This run uses the ASAP7 PDK with modified .lib files. The gates' delay, capacitance and power values were changed, so the results differ from those of the original ASAP7. The other PDK files (.lef, .gds, wire RC) are unchanged.

`config.mk`:
```
export PLATFORM = asap7
export DESIGN_NAME = seg7_scan_driver
export DESIGN_NICKNAME = d
export VERILOG_FILES = /design/src/rtl/seg7_scan_driver.sv
export SDC_FILE = /design/constraint.sdc
export NUM_CORES = 1
export LEC_CHECK = 0
export BUFFER_PORTS_ARGS = -buffer_cell BUFx4_ASAP7_75t_R
export CORE_MARGIN = 2
export CORE_UTILIZATION = 58
export CORNER = WC
export CTS_BUF_LIST = BUFx8_ASAP7_75t_R BUFx16f_ASAP7_75t_R
export CTS_CLUSTER_SIZE = 20
export DETAILED_ROUTE_END_ITERATION = 8
export PLACE_DENSITY = 0.9
export SLEW_MARGIN = 15
export SYNTH_ARGS = -nofsm -noshare
export SYNTH_HDL_FRONTEND = slang
export SYNTH_SLANG_ARGS = --single-unit
export WC_NLDM_LIB_FILES = /design/modified/asap7sc7p5t_AO_RVT_SS_nldm_211120.lib /design/modified/asap7sc7p5t_INVBUF_RVT_SS_nldm_220122.lib /design/modified/asap7sc7p5t_OA_RVT_SS_nldm_211120.lib /design/modified/asap7sc7p5t_SIMPLE_RVT_SS_nldm_211120.lib /design/modified/asap7sc7p5t_SEQ_RVT_SS_nldm_220123.lib
```
`constraint.sdc`:
```
# times in ps, capacitances in fF
create_clock -name clk -period 950 [get_ports clk]
set_input_delay 190 -clock clk [delete_from_list [all_inputs] [get_ports clk]]
set_output_delay 190 -clock clk [all_outputs]
set_load 1 [all_outputs]
```
`src/rtl/seg7_scan_driver.sv`:
```
// Time-multiplexed 4-digit seven-segment driver with leading-zero blanking and decimal points.
// Inputs are captured once per frame so the display never shows a half-updated value.
module seg7_scan_driver #(
  parameter int REFRESH_DIV = 50000,
  parameter bit ACTIVE_LOW  = 1'b1
) (
  input  logic        clk,
  input  logic        reset,
  input  logic [15:0] digits,
  input  logic [3:0]  dp_mask,
  input  logic        blank_lz,
  output logic [6:0]  seg,
  output logic        dp,
  output logic [3:0]  an
);

  localparam int CW = (REFRESH_DIV > 1) ? $clog2(REFRESH_DIV) : 1;
  localparam logic [CW-1:0] CNT_LAST = CW'(REFRESH_DIV - 1);

  logic [CW-1:0] r_cnt;
  logic [1:0]    r_sel;
  logic [15:0]   r_shadow_digits;
  logic [3:0]    r_shadow_dp;
  logic [6:0]    r_seg;
  logic          r_dp;
  logic [3:0]    r_an;

  logic          w_tick;
  logic          w_frame_start;
  logic [3:0]    w_digit;
  logic          w_blank;
  logic [6:0]    w_seg_on;
  logic [3:0]    w_an_on;
  logic          w_dp_on;

  assign w_tick        = (r_cnt == CNT_LAST);
  assign w_frame_start = (r_sel == 2'd0) && (r_cnt == '0);

  always_ff @(posedge clk) begin
    if (reset) begin
      r_cnt <= '0;
      r_sel <= 2'd0;
    end else if (w_tick) begin
      r_cnt <= '0;
      r_sel <= r_sel + 2'd1;
    end else begin
      r_cnt <= r_cnt + 1'b1;
    end
  end

  always_ff @(posedge clk) begin
    if (reset) begin
      r_shadow_digits <= '0;
      r_shadow_dp     <= '0;
    end else if (w_frame_start) begin
      r_shadow_digits <= digits;
      r_shadow_dp     <= dp_mask;
    end
  end

  // A slot is blanked only when it and every more significant digit are zero.
  always_comb begin
    w_blank = 1'b0;
    case (r_sel)
      2'd1:    w_blank = blank_lz && (r_shadow_digits[15:4]  == 12'd0);
      2'd2:    w_blank = blank_lz && (r_shadow_digits[15:8]  == 8'd0);
      2'd3:    w_blank = blank_lz && (r_shadow_digits[15:12] == 4'd0);
      default: w_blank = 1'b0;
    endcase
  end

  assign w_digit = r_shadow_digits[{r_sel, 2'b00} +: 4];

  // Active-high pattern {g,f,e,d,c,b,a}; non-BCD values show a dash.
  always_comb begin
    w_seg_on = 7'b1000000;
    case (w_digit)
      4'd0:    w_seg_on = 7'b0111111;
      4'd1:    w_seg_on = 7'b0000110;
      4'd2:    w_seg_on = 7'b1011011;
      4'd3:    w_seg_on = 7'b1001111;
      4'd4:    w_seg_on = 7'b1100110;
      4'd5:    w_seg_on = 7'b1101101;
      4'd6:    w_seg_on = 7'b1111101;
      4'd7:    w_seg_on = 7'b0000111;
      4'd8:    w_seg_on = 7'b1111111;
      4'd9:    w_seg_on = 7'b1101111;
      default: w_seg_on = 7'b1000000;
    endcase
  end

  assign w_an_on = w_blank ? 4'b0000 : (4'b0001 << r_sel);
  assign w_dp_on = !w_blank && r_shadow_dp[r_sel];

  always_ff @(posedge clk) begin
    if (reset) begin
      r_seg <= {7{ACTIVE_LOW}};
      r_dp  <= ACTIVE_LOW;
      r_an  <= {4{ACTIVE_LOW}};
    end else begin
      r_seg <= (w_blank ? 7'b0000000 : w_seg_on) ^ {7{ACTIVE_LOW}};
      r_dp  <= w_dp_on ^ ACTIVE_LOW;
      r_an  <= w_an_on ^ {4{ACTIVE_LOW}};
    end
  end

  assign seg = r_seg;
  assign dp  = r_dp;
  assign an  = r_an;

endmodule

```
`asap7_excerpts/config.mk`:
```
# Some lines of asap7/config.mk
# The design's config.mk overrides what is set with ?=.
export DONT_USE_CELLS          = *x1p*_ASAP7* *xp*_ASAP7*
export DONT_USE_CELLS          += SDF* ICG*
export MIN_ROUTING_LAYER       ?= M2
export MIN_CLK_ROUTING_LAYER   ?= M4
export MAX_ROUTING_LAYER       ?= M7
```
`asap7_excerpts/tech.lef`:
```
# Some lines of asap7/lef/asap7_tech_1x_201209.lef
LAYER M2
  TYPE ROUTING ;
  DIRECTION HORIZONTAL ;
  WIDTH 0.018 ;
  PITCH 0.045 0.036 ;
END M2
LAYER M3
  TYPE ROUTING ;
  DIRECTION VERTICAL ;
  PITCH 0.036 ;
  WIDTH 0.018 ;
END M3
LAYER M4
  TYPE ROUTING ;
  DIRECTION HORIZONTAL ;
  PITCH 0.048 ;
  WIDTH 0.024 ;
END M4
LAYER M5
  TYPE ROUTING ;
  DIRECTION VERTICAL ;
  PITCH 0.048 ;
  WIDTH 0.024 ;
END M5
LAYER M6
  TYPE ROUTING ;
  DIRECTION HORIZONTAL ;
  PITCH 0.064 ;
  WIDTH 0.032 ;
END M6
LAYER M7
  TYPE ROUTING ;
  DIRECTION VERTICAL ;
  PITCH 0.064 ;
  WIDTH 0.032 ;
  TYPE ROUTING ;
  DIRECTION VERTICAL ;
END M7
# Some lines of asap7/lef/asap7sc7p5t_28_R_1x_220121a.lef
SITE asap7sc7p5t
  CLASS CORE ;
  SIZE 0.054 BY 0.270 ;
END asap7sc7p5t
```
`asap7_excerpts/setRC.tcl`:
```
# Some lines of asap7/setRC.tcl
# Resistance in kohm and capacitance in fF, per um of wire. Final timing uses extracted values instead.
set_layer_rc -layer M2 -resistance 4.62311E-02 -capacitance 1.84542E-01
set_layer_rc -layer M3 -resistance 3.63251E-02 -capacitance 1.53955E-01
set_layer_rc -layer M4 -resistance 2.03083E-02 -capacitance 1.89434E-01
set_layer_rc -layer M5 -resistance 1.93005E-02 -capacitance 1.71593E-01
set_layer_rc -layer M6 -resistance 1.18619E-02 -capacitance 1.76146E-01
set_layer_rc -layer M7 -resistance 1.25311E-02 -capacitance 1.47030E-01
set_wire_rc -signal -resistance 3.23151E-02 -capacitance 1.73323E-01
set_wire_rc -clock -resistance 5.13971E-02 -capacitance 1.44549E-01
```
`asap7_excerpts/modified/cells.lib`:
```
/* modified .lib: these are not the original PDK's values */
/* Excerpt of the modified library that the flow read. Cells: for some kinds of gate, the type with
   the most total area after synthesis of run 1. It also covers part of the worst setup path after
   layout of run 1. Some of that path's arcs have their delay table, with only the index points near
   the path's slews and loads. Of an arc's conditions, only those that set its delay on the path are
   kept. Further tables are examples, with their first few index points only. Units and nominal
   conditions, the same in each file, are given once. Other cells, attributes and tables are
   omitted. */
/* /design/modified/asap7sc7p5t_AO_RVT_SS_nldm_211120.lib (modified) */
library (asap7sc7p5t_AO_RVT_SS_nldm_211120) {
  delay_model : table_lookup;
  capacitive_load_unit (1,ff);
  leakage_power_unit : "1pW";
  time_unit : "1ps";
  voltage_unit : "1V";
  nom_voltage : 0.63;
  lu_table_template (delay_template_7x7_x1) {
    variable_1 : input_net_transition;
    variable_2 : total_output_net_capacitance;
  }
  cell (AO21x1_ASAP7_75t_R) {
    area : 0.08748;
    leakage_power () {
      value : 1053.08;
    }
    pin (Y) {
      direction : output;
      function : "(A1 * A2) + (B)";
      timing () {
        related_pin : "A1";
        timing_sense : positive_unate;
        timing_type : combinational;
        cell_rise (delay_template_7x7_x1) {
          index_1 ("5, 10, 20");
          index_2 ("0.72, 1.44, 2.88");
          values ( \
            "30.4177, 36.8904, 48.8156", \
            "31.9743, 38.4508, 50.3743", \
            "34.9849, 41.4191, 53.3465" \
          );
        }
      }
    }
    pin (A1) {
      direction : input;
      capacitance : 0.483636;
    }
    pin (A2) {
      direction : input;
      capacitance : 0.496557;
    }
    pin (B) {
      direction : input;
      capacitance : 0.497393;
    }
  }
}
/* /design/modified/asap7sc7p5t_INVBUF_RVT_SS_nldm_220122.lib (modified) */
library (asap7sc7p5t_INVBUF_RVT_SS_nldm_211120) {
  lu_table_template (delay_template_7x7_x1) {
    variable_1 : input_net_transition;
    variable_2 : total_output_net_capacitance;
  }
  cell (BUFx2_ASAP7_75t_R) {
    area : 0.0729;
    leakage_power () {
      value : 1169.26;
    }
    pin (Y) {
      direction : output;
      function : "A";
      timing () {
        related_pin : "A";
        timing_sense : positive_unate;
        timing_type : combinational;
        cell_rise (delay_template_7x7_x1) {
          index_1 ("5, 10, 20");
          index_2 ("1.44, 2.88");
          values ( \
            "29.0444, 35.3487", \
            "31.302, 37.6345", \
            "35.5774, 41.8528" \
          );
        }
      }
    }
    pin (A) {
      direction : input;
      capacitance : 0.693905;
    }
  }
  cell (INVx1_ASAP7_75t_R) {
    area : 0.04374;
    leakage_power () {
      value : 452.581;
    }
    pin (Y) {
      direction : output;
      function : "!A";
      timing () {
        related_pin : "A";
        timing_sense : negative_unate;
        timing_type : combinational;
        cell_rise (delay_template_7x7_x1) {
          index_1 ("5, 10, 20");
          index_2 ("0.72, 1.44");
          values ( \
            "9.63795, 14.1846", \
            "11.3543, 15.9323", \
            "14.7537, 19.4279" \
          );
        }
      }
    }
    pin (A) {
      direction : input;
      capacitance : 0.590341;
    }
  }
}
/* /design/modified/asap7sc7p5t_OA_RVT_SS_nldm_211120.lib (modified) */
library (asap7sc7p5t_OA_RVT_SS_nldm_211120) {
  lu_table_template (delay_template_7x7_x1) {
    variable_1 : input_net_transition;
    variable_2 : total_output_net_capacitance;
  }
  power_lut_template (power_template_7x7_x1) {
    variable_1 : input_transition_time;
    variable_2 : total_output_net_capacitance;
  }
  cell (OA211x2_ASAP7_75t_R) {
    area : 0.11664;
    leakage_power () {
      value : 1638.65;
    }
    pin (Y) {
      direction : output;
      function : "(A1 * B * C) + (A2 * B * C)";
      timing () {
        related_pin : "A1";
        timing_sense : positive_unate;
        timing_type : combinational;
        cell_rise (delay_template_7x7_x1) {
          index_1 ("5, 10");
          index_2 ("1.44, 2.88, 5.76");
          values ( \
            "41.9956, 49.2378, 61.3607", \
            "43.5358, 50.7602, 62.8977" \
          );
        }
      }
      internal_power () {
        related_pin : "C";
        when : "(!A1 * A2 * B)";
        rise_power (power_template_7x7_x1) {
          index_1 ("5, 10");
          index_2 ("1.44, 2.88, 5.76");
          values ( \
            "0.116805, 0.119866, 0.124218", \
            "0.116256, 0.119326, 0.123719" \
          );
        }
      }
    }
    pin (A1) {
      direction : input;
      capacitance : 0.402741;
    }
    pin (A2) {
      direction : input;
      capacitance : 0.428449;
    }
    pin (B) {
      direction : input;
      capacitance : 0.324798;
    }
    pin (C) {
      direction : input;
      capacitance : 0.333889;
    }
  }
}
/* /design/modified/asap7sc7p5t_SIMPLE_RVT_SS_nldm_211120.lib (modified) */
library (asap7sc7p5t_SIMPLE_RVT_SS_nldm_211120) {
  lu_table_template (delay_template_7x7_x1) {
    variable_1 : input_net_transition;
    variable_2 : total_output_net_capacitance;
  }
  power_lut_template (power_template_7x7_x1) {
    variable_1 : input_transition_time;
    variable_2 : total_output_net_capacitance;
  }
  cell (AND2x2_ASAP7_75t_R) {
    area : 0.08748;
    pin (Y) {
      direction : output;
      function : "(A * B)";
      timing () {
        related_pin : "B";
        timing_sense : positive_unate;
        timing_type : combinational;
        cell_rise (delay_template_7x7_x1) {
          index_1 ("10, 20, 40");
          index_2 ("1.44, 2.88, 5.76");
          values ( \
            "30.235, 36.0308, 46.2106", \
            "33.5196, 39.2995, 49.5149", \
            "39.9376, 45.6939, 55.8868" \
          );
        }
      }
    }
    pin (A) {
      direction : input;
      capacitance : 0.425121;
    }
    pin (B) {
      direction : input;
      capacitance : 0.465869;
    }
  }
  cell (AND3x1_ASAP7_75t_R) {
    area : 0.08748;
    leakage_power () {
      value : 1492.72;
    }
    pin (Y) {
      direction : output;
      function : "(A * B * C)";
    }
    pin (A) {
      direction : input;
      capacitance : 0.521235;
    }
    pin (B) {
      direction : input;
      capacitance : 0.485576;
    }
    pin (C) {
      direction : input;
      capacitance : 0.484826;
    }
  }
  cell (NAND2x1_ASAP7_75t_R) {
    area : 0.08748;
    leakage_power () {
      value : 713.93;
    }
    pin (Y) {
      direction : output;
      function : "(!A) + (!B)";
      timing () {
        related_pin : "A";
        timing_sense : negative_unate;
        timing_type : combinational;
        cell_rise (delay_template_7x7_x1) {
          index_1 ("5, 10");
          index_2 ("0.72, 1.44, 2.88");
          values ( \
            "19.0212, 25.0526, 36.8612", \
            "21.1105, 27.1937, 39.0513" \
          );
        }
      }
      internal_power () {
        related_pin : "B";
        rise_power (power_template_7x7_x1) {
          index_1 ("5, 10, 20");
          index_2 ("0.72, 1.44");
          values ( \
            "0.109932, 0.113371", \
            "0.105417, 0.109723", \
            "0.101911, 0.104234" \
          );
        }
      }
    }
    pin (A) {
      direction : input;
      capacitance : 0.971144;
    }
    pin (B) {
      direction : input;
      capacitance : 0.970666;
    }
  }
  cell (NOR2x1_ASAP7_75t_R) {
    area : 0.08748;
    leakage_power () {
      value : 784.467;
    }
    pin (Y) {
      direction : output;
      function : "(!A * !B)";
      timing () {
        related_pin : "A";
        timing_sense : negative_unate;
        timing_type : combinational;
        cell_rise (delay_template_7x7_x1) {
          index_1 ("5, 10, 20");
          index_2 ("0.72, 1.44");
          values ( \
            "17.4309, 23.2435", \
            "19.471, 25.3267", \
            "23.0027, 28.9023" \
          );
        }
      }
    }
    pin (A) {
      direction : input;
      capacitance : 1.02482;
    }
    pin (B) {
      direction : input;
      capacitance : 1.04166;
    }
  }
  cell (OR2x2_ASAP7_75t_R) {
    area : 0.08748;
    leakage_power () {
      value : 1031.17;
    }
    pin (Y) {
      direction : output;
      function : "(A) + (B)";
    }
    pin (A) {
      direction : input;
      capacitance : 0.491955;
    }
    pin (B) {
      direction : input;
      capacitance : 0.506294;
    }
  }
  cell (OR5x1_ASAP7_75t_R) {
    area : 0.11664;
    pin (Y) {
      direction : output;
      function : "(A) + (B) + (C) + (D) + (E)";
      timing () {
        related_pin : "A";
        timing_sense : positive_unate;
        timing_type : combinational;
        cell_fall (delay_template_7x7_x1) {
          index_1 ("80, 160");
          index_2 ("1.44, 2.88, 5.76");
          values ( \
            "124.384, 141.399, 168.933", \
            "145.937, 163.365, 191.781" \
          );
        }
      }
      timing () {
        related_pin : "D";
        timing_sense : positive_unate;
        timing_type : combinational;
        cell_fall (delay_template_7x7_x1) {
          index_1 ("40, 80, 160");
          index_2 ("2.88, 5.76");
          values ( \
            "143.145, 170.612", \
            "151.722, 179.167", \
            "164.403, 192.557" \
          );
        }
      }
      timing () {
        related_pin : "E";
        timing_sense : positive_unate;
        timing_type : combinational;
        cell_fall (delay_template_7x7_x1) {
          index_1 ("40, 80, 160");
          index_2 ("0.72, 1.44, 2.88, 5.76");
          values ( \
            "116.731, 127.489, 144.522, 171.956", \
            "124.599, 135.316, 152.278, 179.764", \
            "133.946, 145.187, 162.759, 190.907" \
          );
        }
      }
    }
    pin (A) {
      direction : input;
      capacitance : 0.50238;
    }
    pin (B) {
      direction : input;
      capacitance : 0.452129;
    }
    pin (C) {
      direction : input;
      capacitance : 0.450522;
    }
    pin (D) {
      direction : input;
      capacitance : 0.451853;
    }
    pin (E) {
      direction : input;
      capacitance : 0.490537;
    }
  }
  cell (XOR2x2_ASAP7_75t_R) {
    area : 0.16038;
    leakage_power () {
      value : 2007.83;
    }
    pin (Y) {
      direction : output;
      function : "(A * !B) + (!A * B)";
      timing () {
        related_pin : "B";
        timing_sense : negative_unate;
        timing_type : combinational;
        when : "A";
        cell_rise (delay_template_7x7_x1) {
          index_1 ("40, 80");
          index_2 ("1.44, 2.88");
          values ( \
            "81.5093, 89.6239", \
            "94.9797, 103.074" \
          );
        }
      }
    }
    pin (A) {
      direction : input;
      capacitance : 0.855728;
    }
    pin (B) {
      direction : input;
      capacitance : 0.910168;
    }
  }
}
/* /design/modified/asap7sc7p5t_SEQ_RVT_SS_nldm_220123.lib (modified) */
library (asap7sc7p5t_SEQ_RVT_SS_nldm_220123) {
  lu_table_template (delay_template_7x7) {
    variable_1 : input_net_transition;
    variable_2 : total_output_net_capacitance;
  }
  power_lut_template (passive_power_template_7x1) {
    variable_1 : input_transition_time;
  }
  cell (DFFHQNx1_ASAP7_75t_R) {
    area : 0.2916;
    leakage_power () {
      value : 2424.14;
    }
    pin (QN) {
      direction : output;
      function : "IQN";
      timing () {
        related_pin : "CLK";
        timing_sense : non_unate;
        timing_type : rising_edge;
        cell_fall (delay_template_7x7) {
          index_1 ("20, 40");
          index_2 ("1.44, 2.88, 5.76");
          values ( \
            "103.349, 119.701, 143.516", \
            "111.883, 128.239, 152.059" \
          );
        }
      }
    }
    pin (CLK) {
      direction : input;
      capacitance : 0.442172;
      internal_power () {
        when : "(!D * !QN)";
        fall_power (passive_power_template_7x1) {
          index_1 ("5, 10");
          values ( \
            "0.568641, 0.565991" \
          );
        }
      }
    }
    pin (D) {
      direction : input;
      capacitance : 0.519479;
    }
    ff (IQN,IQNN) {
      clocked_on : "CLK";
      next_state : "!D";
    }
  }
}
```
The following results are with the modified .lib, not the original.
# After elaboration in Yosys (flattened, before gate mapping)
# Memory sizes are Yosys's and may differ from the RTL's.
# Cells that the tools add are included.
# totals
register_bits	50
mem_bits_ro	112
out_inout_bits	12
elab_cells	37
mem_count	1
# classes
addsub	2
magnitude_cmp	1
n_eq_ne	4
shift	2
muxes	5
bitwise	3
n_reduce_logical	12
# mem_list
memory	words	width	read_ports	rd_ports_with_merged_regs	wr	line_no	source
(name not given)	16	7	1	0	0	77	case (w_digit)
# ops
op	n
$add 16x1->16 const B	1
$eq 16x16->1 const B	1
$logic_not 16->1	1
$shiftx 16x5->4	1
$logic_not 12->1	1
$logic_not 8->1	1
$mux 7	1
$not 7->7	1
$logic_and 1x1->1	5
$eq 2x2->1 const B	2
$logic_not 4->1	1
$mux 4	1
$not 4->4	1
$shl 1x2->4 const A	1
$lt 2x3->1 const B	1
$pmux 1 s3	1
$add 2x1->2 const B	1
$bmux 1 s2	1
$eq 2x1->1 const B	1
$logic_not 2->1	1
$reduce_or 2->1	1
$logic_not 1->1	1
$mux 1	1
$not 1->1	1

# Longest topological paths before layout
# Gate-level depths: netlist of run 1.
# logic_depth
word_depth	6
depth_mapped	8
mapped_depth_nobuf	5

# Least setup slack after synthesis of run 1
# No wires, ideal clock.
# synth_timing
kind	register to register
from	reg r_cnt[0]
to	reg r_cnt[15]
arrival_ps	667.3
slack_ps	247.4
path_stages_with_launch	6
n_path_buf	0
period_less_slack_ps	702.6
cell_sequence	DFFHQNx1 -> OR5x1 -> OR5x1 -> OR5x1 -> XOR2x2 -> AND2x2
# synth_between
elab_chain_cells	2
elab_cells_between_ends	3
classes_between	add/sub: 1; eq/ne: 1; reduce/logical: 1
# synth_rtl
element	line_no	source
from (decl)	20	logic [CW-1:0] r_cnt;
from (signal assigned)	47	r_cnt <= r_cnt + 1'b1;
parallel branches: the longest is 2 deep, another holds $add 16x1->16	n/a	
# Parallel ways; which one is timed is not known.
# A chain may end at the register's enable or synchronous reset.

# Worst setup path after layout of run 1
# Same ends and word-level chain as after synthesis.

# The excerpt's cells in the synthesized netlist of run 1
# synth_cells_by_type
lib_cell	n	total_area_um2
DFFHQNx1	50	14.580
OA211x2	29	3.383
NAND2x1	33	2.887
BUFx2	39	2.843
AO21x1	24	2.100
INVx1	27	1.181
AND3x1	13	1.137
OR2x2	9	0.787
AND2x2	6	0.525
XOR2x2	3	0.481
OR5x1	4	0.467
NOR2x1	5	0.437
other types (10)	36	3.937
all cells	278	34.744

# Worst setup path after layout of run 1, arc by arc
# With extracted wires. A load is pins plus wire; the timer also models wire resistance, so a delay can differ from the table's value at that load.
# layout_path_start
kind	register to register
launch_clock_arrival_ps	87.4
# layout_path_arcs
lib_cell	pins	edge_in_out	input_wire_delay_ps	input_slew_ps	fanout	load_cap_fF	arc_delay_ps
DFFHQNx1	CLK->QN	rise->fall	0.0	33.3	7	5.36	145.6
OR5x1	A->Y	fall->fall	0.3	100.6	6	4.27	160.2
OR5x1	D->Y	fall->fall	0.2	100.4	5	3.52	160.8
OR5x1	E->Y	fall->fall	0.5	87.3	2	1.54	137.4
XOR2x2	B->Y	fall->rise	0.1	54.5	1	0.48	81.0
AND2x2	B->Y	rise->rise	0.0	19.3	1	0.58	29.8
# layout_capture
arrival_ps	803.6
required_time_ps	1013.6
slack_ps	210.1

The following results are with the modified .lib, not the original.
==> flow_summary.toml, run 1 <==
[status]
status = "finished, final reports clean"

[yosys]
yosysTopAreaCellShare_pct = 42.0
yosysMostFrequentCell = "DFFHQNx1"
synthesis.area_um2 = 34.7
ys_top_cells_by_count = "DFFHQNx1 (50), BUFx2 (39), NAND2x1 (33), OA211x2 (29), INVx1 (27)"
ys_seq_area_share_pct = 42.0
ys_warn_count = 1
syn_area_per_cell_um2 = 0.125
netlist_instances = 278
synthFlopType = "DFFHQNx1"
synth-seq-cells = 50
synth_fp_nets = 301
yosysTopAreaCell = "DFFHQNx1"
async_flop_share_pct = 0
synthTopCellsByArea = "DFFHQNx1 (42%), OA211x2 (9.7%), NAND2x1 (8.3%)"
synth.distinct_cells = 22

[critical_path]
worstSetupPathType = "reg2reg"
r2r_slack_ps = 210
r2r-start = "r_cnt[0]"
endpoint = "r_cnt[15]"
critPathCaptureType = "flip-flop"
cp.arrival_ps = 804
cp_max_fo = 7
critPathLaunchType = "flip-flop"
reg2reg_to = "r_cnt[15]"
critical_path.startpoint = "r_cnt[0]"
r2r_cells = 5
cp_data_required_time_ps = 1014

[floorplan]
die_w_um = 11.7
num_rows = 28
core_region_area_um2 = 58.0
ios = 35
start_util_pct = 59.9
die-area_um2 = 138
die_h_um = 11.7

[power]
peakVddDrop_mv = 1.00
power.total_mw = 0.137
p_leak_nw = 336
powerDensity_mw_per_mm2 = 3550

[clock_network]
cts_tree = "done"
cts_setup_buffers = 0
clk_pin_slew_ps = 33
clock-sinks = 50
clk_latency_ps = 87
clockBufferDepth = 2
cts_buffers = 5
cts_root_buffer = "BUFx8"
ctsResizeCount = 0
htree_num_levels = 2
cts_hold_buf = 0

[flow_run]
drv_cap = 0

[final_layout]
stdcell_area_um2 = 38.7
nets = 304
drive_gt1_share_pct = 33.3
utilization_pct = 66.7
nFillCells = 267
antenna_cells = 0
multi_input_area_um2 = 16.1
final_cells = 338
areaGrowthSynthToFinish_pct = 11.3
regArea_um2 = 14.6

[sta]
fmax_mhz = 1350
fin_crit_sh_pct = 77.9
hold_violations = 0
slew_viol_final = 0
max-slew-margin-rel_pct = 34.0
worstMarginPinSlew_ps = 211
rsz0062_at_grt = "no"
post-route-min-period_ps = 740
tns_ps = 0
layout_setup_ws_ps = 210
finalSetupViolCount = 0
hold_slack_ps = 134
fin_skew_ps = 5.00

[detailed_routing]
viasPerCell = 6.88
drc = 0
drt_pass1_iterations = 4
m3RoutedLength_um = 276
vias = 2327
wl_m4_um = 53
drtIter0Drc = 54
drt-total-wl_um = 587
avgRoutedWirePerCell_um = 1.74
ant_nets = 0
wl_m2_um = 234

[placed_design]
dp.cells = 330
place_ws_ps = 222
hpwl_um = 428
dpl_cell_area_um2 = 37.1
gp_congestion = 0.546
portBuffers = 34

[global_route]
grt_pass1_wl_um = 967
track_usage_pct = 5.22
grt_pass1_vias = 2131
overflow = 0
grt_max_degree = 32

[worst_hold_path]
hold_class = "reg2reg"
hold_depth = 2
-- cell families (layout without fill, tap and decap cells) --
kind of cell / Yosys count / after routing / share of synthesized area (%)
AO/OA/AOI/OAI: 65 / 65 / 20.1
flip-flops: 50 / 50 / 42.0
AND/OR/NAND/NOR: 93 / 93 / 24.5
XOR/XNOR: 4 / 4 / 1.85
buffers and inverters: 66 / 70 / 11.6
-- sequential cells by signal, summed over array words and instances, names as in the netlist --
register / cells
an: 4
dp: 1
r_cnt: 16
r_sel: 2
r_shadow_digits: 16
r_shadow_dp: 4
seg: 7
-- layer usage --
| layer | GRT usage [%] | vias to the layer above | share of wire (%) |
|---|---|---|---|
| M1 | - | 939 | - |
| M2 | 11.6 | 1236 | 40 |
| M3 | 10.1 | 128 | 47 |
| M4 | 2.06 | 24 | 9.0 |
| M5 | 1.67 | 0 | 3.9 |
| M6 | 0 | 0 | 0 |
| M7 | 0 | - | 0 |
-- area by class of cell --
cell class	instances	area share, %
clock buffers	7	3.92
clock inverters	1	0.188
inverters	27	3.05
multi-input cells	162	41.7
flip-flops and latches	50	37.7
well taps	56	4.22
repair buffers	35	9.16
-- layout by cell type (no fill, tap or decap) --
cell	instances
AO221x1	2
AOI21x1	1
DFFHQNx1	49
OR5x1	4
AND5x1	3
INVx1	27
AND2x2	6
OR4x1	5
AND3x1	13
OR2x2	9
DFFHQNx2	1
OAI21x1	4
AO21x1	24
XOR2x2	3
INVx3	1
BUFx16f	2
NOR2x1	5
OAI22x1	3
NAND2x1	33
OR3x1	9
OA21x2	2
BUFx8	5
AND4x1	6
OA211x2	29
BUFx4	34
BUFx2	1
XNOR2x2	1
-- worst max-delay path, stage by stage (launching register included) --
cell	delay, ps
DFFHQNx1	146
OR5x1	160
OR5x1	161
OR5x1	137
XOR2x2	81
AND2x2	30
-- where the power goes --
part	internal, mW	switching (mW)
Sequential	0.0684	0.00256
Clock	0.0281	0.0174
Combinational	0.0114	0.00916
Total	0.108	0.0291
-- worst min-delay path by stage --
stage	startpoint	end	slack (ps)
after CTS	r_cnt[10]	r_cnt[10]	132
after global placement	r_cnt[4]	r_cnt[4]	126
after detailed placement	r_cnt[10]	r_cnt[10]	130
final	r_cnt[10]	r_cnt[10]	134
after global routing	reset	r_sel[1]	136
after floorplan	r_cnt[4]	r_cnt[4]	122
(Power assumes the default switching activity.)
==> run 2: changes to the inputs <==
CORE_UTILIZATION = 52   (was 58)
PLACE_DENSITY = 0.86   (was 0.9)
clock period = 660 ps   (was 950 ps; I/O delays follow)
The following results are with the modified .lib, not the original.
==> run 2 against run 1 <==
  * Clock skew shrank 0.13 ps
  * Clock-buffer cell count shrank 1
  * Combinational power grew 48%
  * Routed wire length shrank 4.4%
  * Cell count grew 4.4%
  * Core utilization shrank 4.8 points
  * Highest routed layer unchanged
  * Global-route usage shrank 0.64 points
==> flow_summary.toml, run 2 (synthesized netlist as in run 1, its figures left out) <==
[status]
status = "finished, final reports clean"

[detailed_routing]
drt_pass1_iterations = 4
viasPerCell = 6.46
avgRoutedWirePerCell_um = 1.59
drtIter0Drc = 86
drt-total-wl_um = 561
drc = 0
vias = 2281
ant_nets = 0

[critical_path]
cp.arrival_ps = 712
cp_max_fo = 4
cpPeakStageDelay_ps = 143
critPathLaunchType = "flip-flop"
cpLargestDelayFamily = "simple AND/OR/NAND/NOR gates"
crit_slowest_cell = "OR5x1"
critPathCaptureType = "flip-flop"
worstSetupPathType = "reg2reg"
r2r_slack_ps = 10
cp_data_required_time_ps = 722
critPathMostFrequentCell = "OR5x1"
path_cells = "OR5x1 > OR5x1 > OR5x1 > XOR2x2 > AND2x2"
crit_buf_inv = 0

[global_route]
grt_pass1_vias = 2161
overflow = 0
grt_max_degree = 24
track_usage_pct = 4.59
grt_pass1_wl_um = 929

[sta]
fmax_mhz = 1540
finalSetupViolCount = 0
worstMarginPinSlew_ps = 170
hold_violations = 0
slew_viol_final = 0
post-route-min-period_ps = 650
rsz0062_at_grt = "no"
fin_skew_ps = 4.87
hold_slack_ps = 85.0
max-slew-margin-rel_pct = 46.7
fin_crit_sh_pct = 98.5

[floorplan]
die_w_um = 12.2
die-area_um2 = 148
ios = 35
die_h_um = 12.2
num_rows = 29
start_util_pct = 54.8
core_region_area_um2 = 63.4

[final_layout]
final_common_cell = "DFFHQNx1"
antenna_cells = 0
final_cell_mix = "DFFHQNx1 (49), BUFx4 (34), NAND2x1 (33), OA211x2 (29), INVx1 (28)"
nFillCells = 319
drive_gt1_share_pct = 35.9
areaGrowthSynthToFinish_pct = 13.0
nets = 317
final_cells = 353

[clock_network]
clock-sinks = 50
clockBufferDepth = 2
htree_num_levels = 2
clk_pin_slew_ps = 31
ctsResizeCount = 0
cts_root_buffer = "BUFx8"
cts_buffers = 5
cts_hold_buf = 0
cts_setup_buffers = 0
cts_tree = "done"
clk_latency_ps = 86

[power]
powerDensity_mw_per_mm2 = 4630
peakVddDrop_mv = 1.35
p_leak_nw = 341

[flow_run]
drv_cap = 0

[placed_design]
portBuffers = 34
gp_congestion = 0.556
dp.cells = 345
hpwl_um = 441

[worst_hold_path]
hold_class = "in2reg"
run 2: cell types whose count changed in the layout (fill, tap and decap cells not counted):
cell     change
BUFx16f      -2
BUFx2       +13
BUFx8        +1
INVx1        +1
INVx2        +1
INVx3        -1
run 2: per-stage QoR:
stage               setup slack (ps)  instance area, um^2  power [mW]  util, %  TNS (ps)
detailed placement              14.3                 38.1       0.136     60.1         0
floorplan                      -42.6                 34.7       0.132        -     -51.4
global route                    1.59                 39.2       0.186     61.9         0
global placement                20.6                 38.1       0.135     60.1         0
finish                          10.2                 39.2       0.182     61.9         0
CTS                             13.9                 39.2       0.182     61.9         0
run 2: routing by layer:
layer | track usage [%] | wire length, um
M7 | 0 | 0
M6 | 0 | 0
M5 | 2.13 | 29
M4 | 2.12 | 68
M3 | 8.47 | 249
M2 | 9.81 | 214
run 2: final cells by class:
class | count | area [um^2] | share of cell area (%)
clock inverters | 2 | 0.102 | 0.260
well taps | 58 | 1.69 | 4.31
repair buffers | 48 | 4.49 | 11.4
multi-input cells | 162 | 16.1 | 41.1
clock buffers | 6 | 1.05 | 2.67
flip-flops and latches | 50 | 14.6 | 37.2
inverters | 27 | 1.18 | 3.01
run 2: power by group:
| group | switching, mW | internal [mW] |
|---|---|---|
| registers | 0.00325 | 0.0986 |
| logic | 0.0135 | 0.0169 |
| clock network | 0.0221 | 0.0272 |
run 2: path summary, 6_finish.rpt:
check / start / endpoint / cells past startpoint
setup / recovery: r_cnt[3] / r_cnt[15] / 5
hold / removal: reset / r_sel[1] / 2
setup reg to reg: r_cnt[3] / r_cnt[15] / 5
hold reg to reg: r_cnt[10] / r_cnt[10] / 2
==> run 3: changes to the inputs <==
CTS_BUF_LIST = not set   (was BUFx8_ASAP7_75t_R BUFx16f_ASAP7_75t_R)
The following results are with the modified .lib, not the original.
==> run 3 against run 2 <==
  * Global-route usage hardly changed
  * Cell count stayed put
  * Core utilization is 0.85 points lower
  * Largest cell class unchanged
  * Hold slack worse by 37 ps
  * Clock-buffer cell count up 1
==> flow_summary.toml, run 3 (synthesized netlist as in run 1, its figures left out) <==
[critical_path]
critPathLaunchType = "flip-flop"
cpPeakStageDelay_ps = 143
crit_slowest_cell = "OR5x1"
cp.arrival_ps = 733
critPathMostFrequentCell = "OR5x1"
cp_max_fo = 4
cp_data_required_time_ps = 740
worstSetupPathType = "reg2reg"
path_cells = "OR5x1 > OR5x1 > OR5x1 > XOR2x2 > AND2x2"
critPathCaptureType = "flip-flop"

[global_route]
overflow = 0
grt_pass1_wl_um = 930
track_usage_pct = 4.58
grt_max_degree = 24
grt_pass1_vias = 2160

[floorplan]
die_h_um = 12.2
num_rows = 29
ios = 35
core_region_area_um2 = 63.4
die-area_um2 = 148
die_w_um = 12.2
start_util_pct = 54.8

[sta]
post-route-min-period_ps = 652
fin_crit_sh_pct = 98.8
layout_setup_ws_ps = 7.78
fin_skew_ps = 13.5
max-slew-margin-rel_pct = 46.7
rsz0062_at_grt = "yes"
slew_viol_final = 0
worstMarginPinSlew_ps = 171
finalSetupViolCount = 0
hold_violations = 0
fmax_mhz = 1530

[placed_design]
place_ws_ps = 14.3
gp_congestion = 0.556
dp.cells = 345
hpwl_um = 441
portBuffers = 34

[detailed_routing]
drtIter0Drc = 80
drc = 0
drt_pass1_iterations = 4
avgRoutedWirePerCell_um = 1.59
vias = 2278
viasPerCell = 6.45
ant_nets = 0
drt-total-wl_um = 560

[final_layout]
final_common_cell = "DFFHQNx1"
final_cell_mix = "DFFHQNx1 (49), BUFx4 (34), NAND2x1 (33), OA211x2 (29), INVx1 (28)"
utilization_pct = 61.0
nFillCells = 326
nets = 317
antenna_cells = 0
drive_gt1_share_pct = 35.9
final_cells = 353
areaGrowthSynthToFinish_pct = 11.4

[flow_run]
drv_cap = 0

[clock_network]
clock-sinks = 50
ctsResizeCount = 0
cts_tree = "done"
cts_setup_buffers = 0
clockBufferDepth = 2
clk_latency_ps = 108
htree_num_levels = 2
clk_pin_slew_ps = 77
cts_root_buffer = "BUFx2"
cts_hold_buf = 0
cts_buffers = 5

[power]
powerDensity_mw_per_mm2 = 4240
power.total_mw = 0.164
peakVddDrop_mv = 1.26
p_leak_nw = 333

[worst_hold_path]
hold_class = "in2reg"

[status]
status = "finished, final reports clean"
-- run 3: report_power, final --
group,internal [mW],switching [mW]
Sequential,0.0983,0.00323
Clock,0.0111,0.0209
Combinational,0.0169,0.0135
-- run 3: area by class of cell --
cell class / count / area (um^2) / share of cell area, %
clock buffer: 7 / 0.569 / 1.47
tap: 58 / 1.69 / 4.37
clock inverter: 1 / 0.0437 / 0.113
inverter: 27 / 1.18 / 3.05
timing repair buffer: 48 / 4.49 / 11.6
multi-input combinational: 162 / 16.1 / 41.7
sequential: 50 / 14.6 / 37.7
-- run 3: final timing paths --
kind         startpoint        end  slack [ps]  cells after the start
max            r_cnt[4]  r_cnt[15]           8                      5
min               reset   r_sel[1]          48                      2
max reg2reg    r_cnt[4]  r_cnt[15]           8                      5
min reg2reg   r_cnt[10]  r_cnt[10]         129                      2
-- run 3: metal layers --
metal	vias to the layer above	track usage, %	wire length (um)
M1	965	-	-
M2	1165	9.86	216
M3	128	8.45	251
M4	20	2.07	65
M5	0	2.13	27
M6	0	0	0
M7	-	0	0
-- run 3: per-stage QoR --
step / instance area, um^2 / hold slack (ps) / TNS [ps]
global placement: 38.1 / 126 / 0
floorplan: 34.7 / 121 / -51.4
finish: 38.7 / 48.4 / 0
CTS: 38.7 / 47.3 / 0
global route: 38.7 / 41.7 / -4.12
detailed placement: 38.1 / 132 / 0
-- run 3: worst max-delay path, delay by kind of cell (launching register included) --
kind          cells  cell delay (ps)
flops             1              122
xor+xnor          1               78
simple gates      4              424
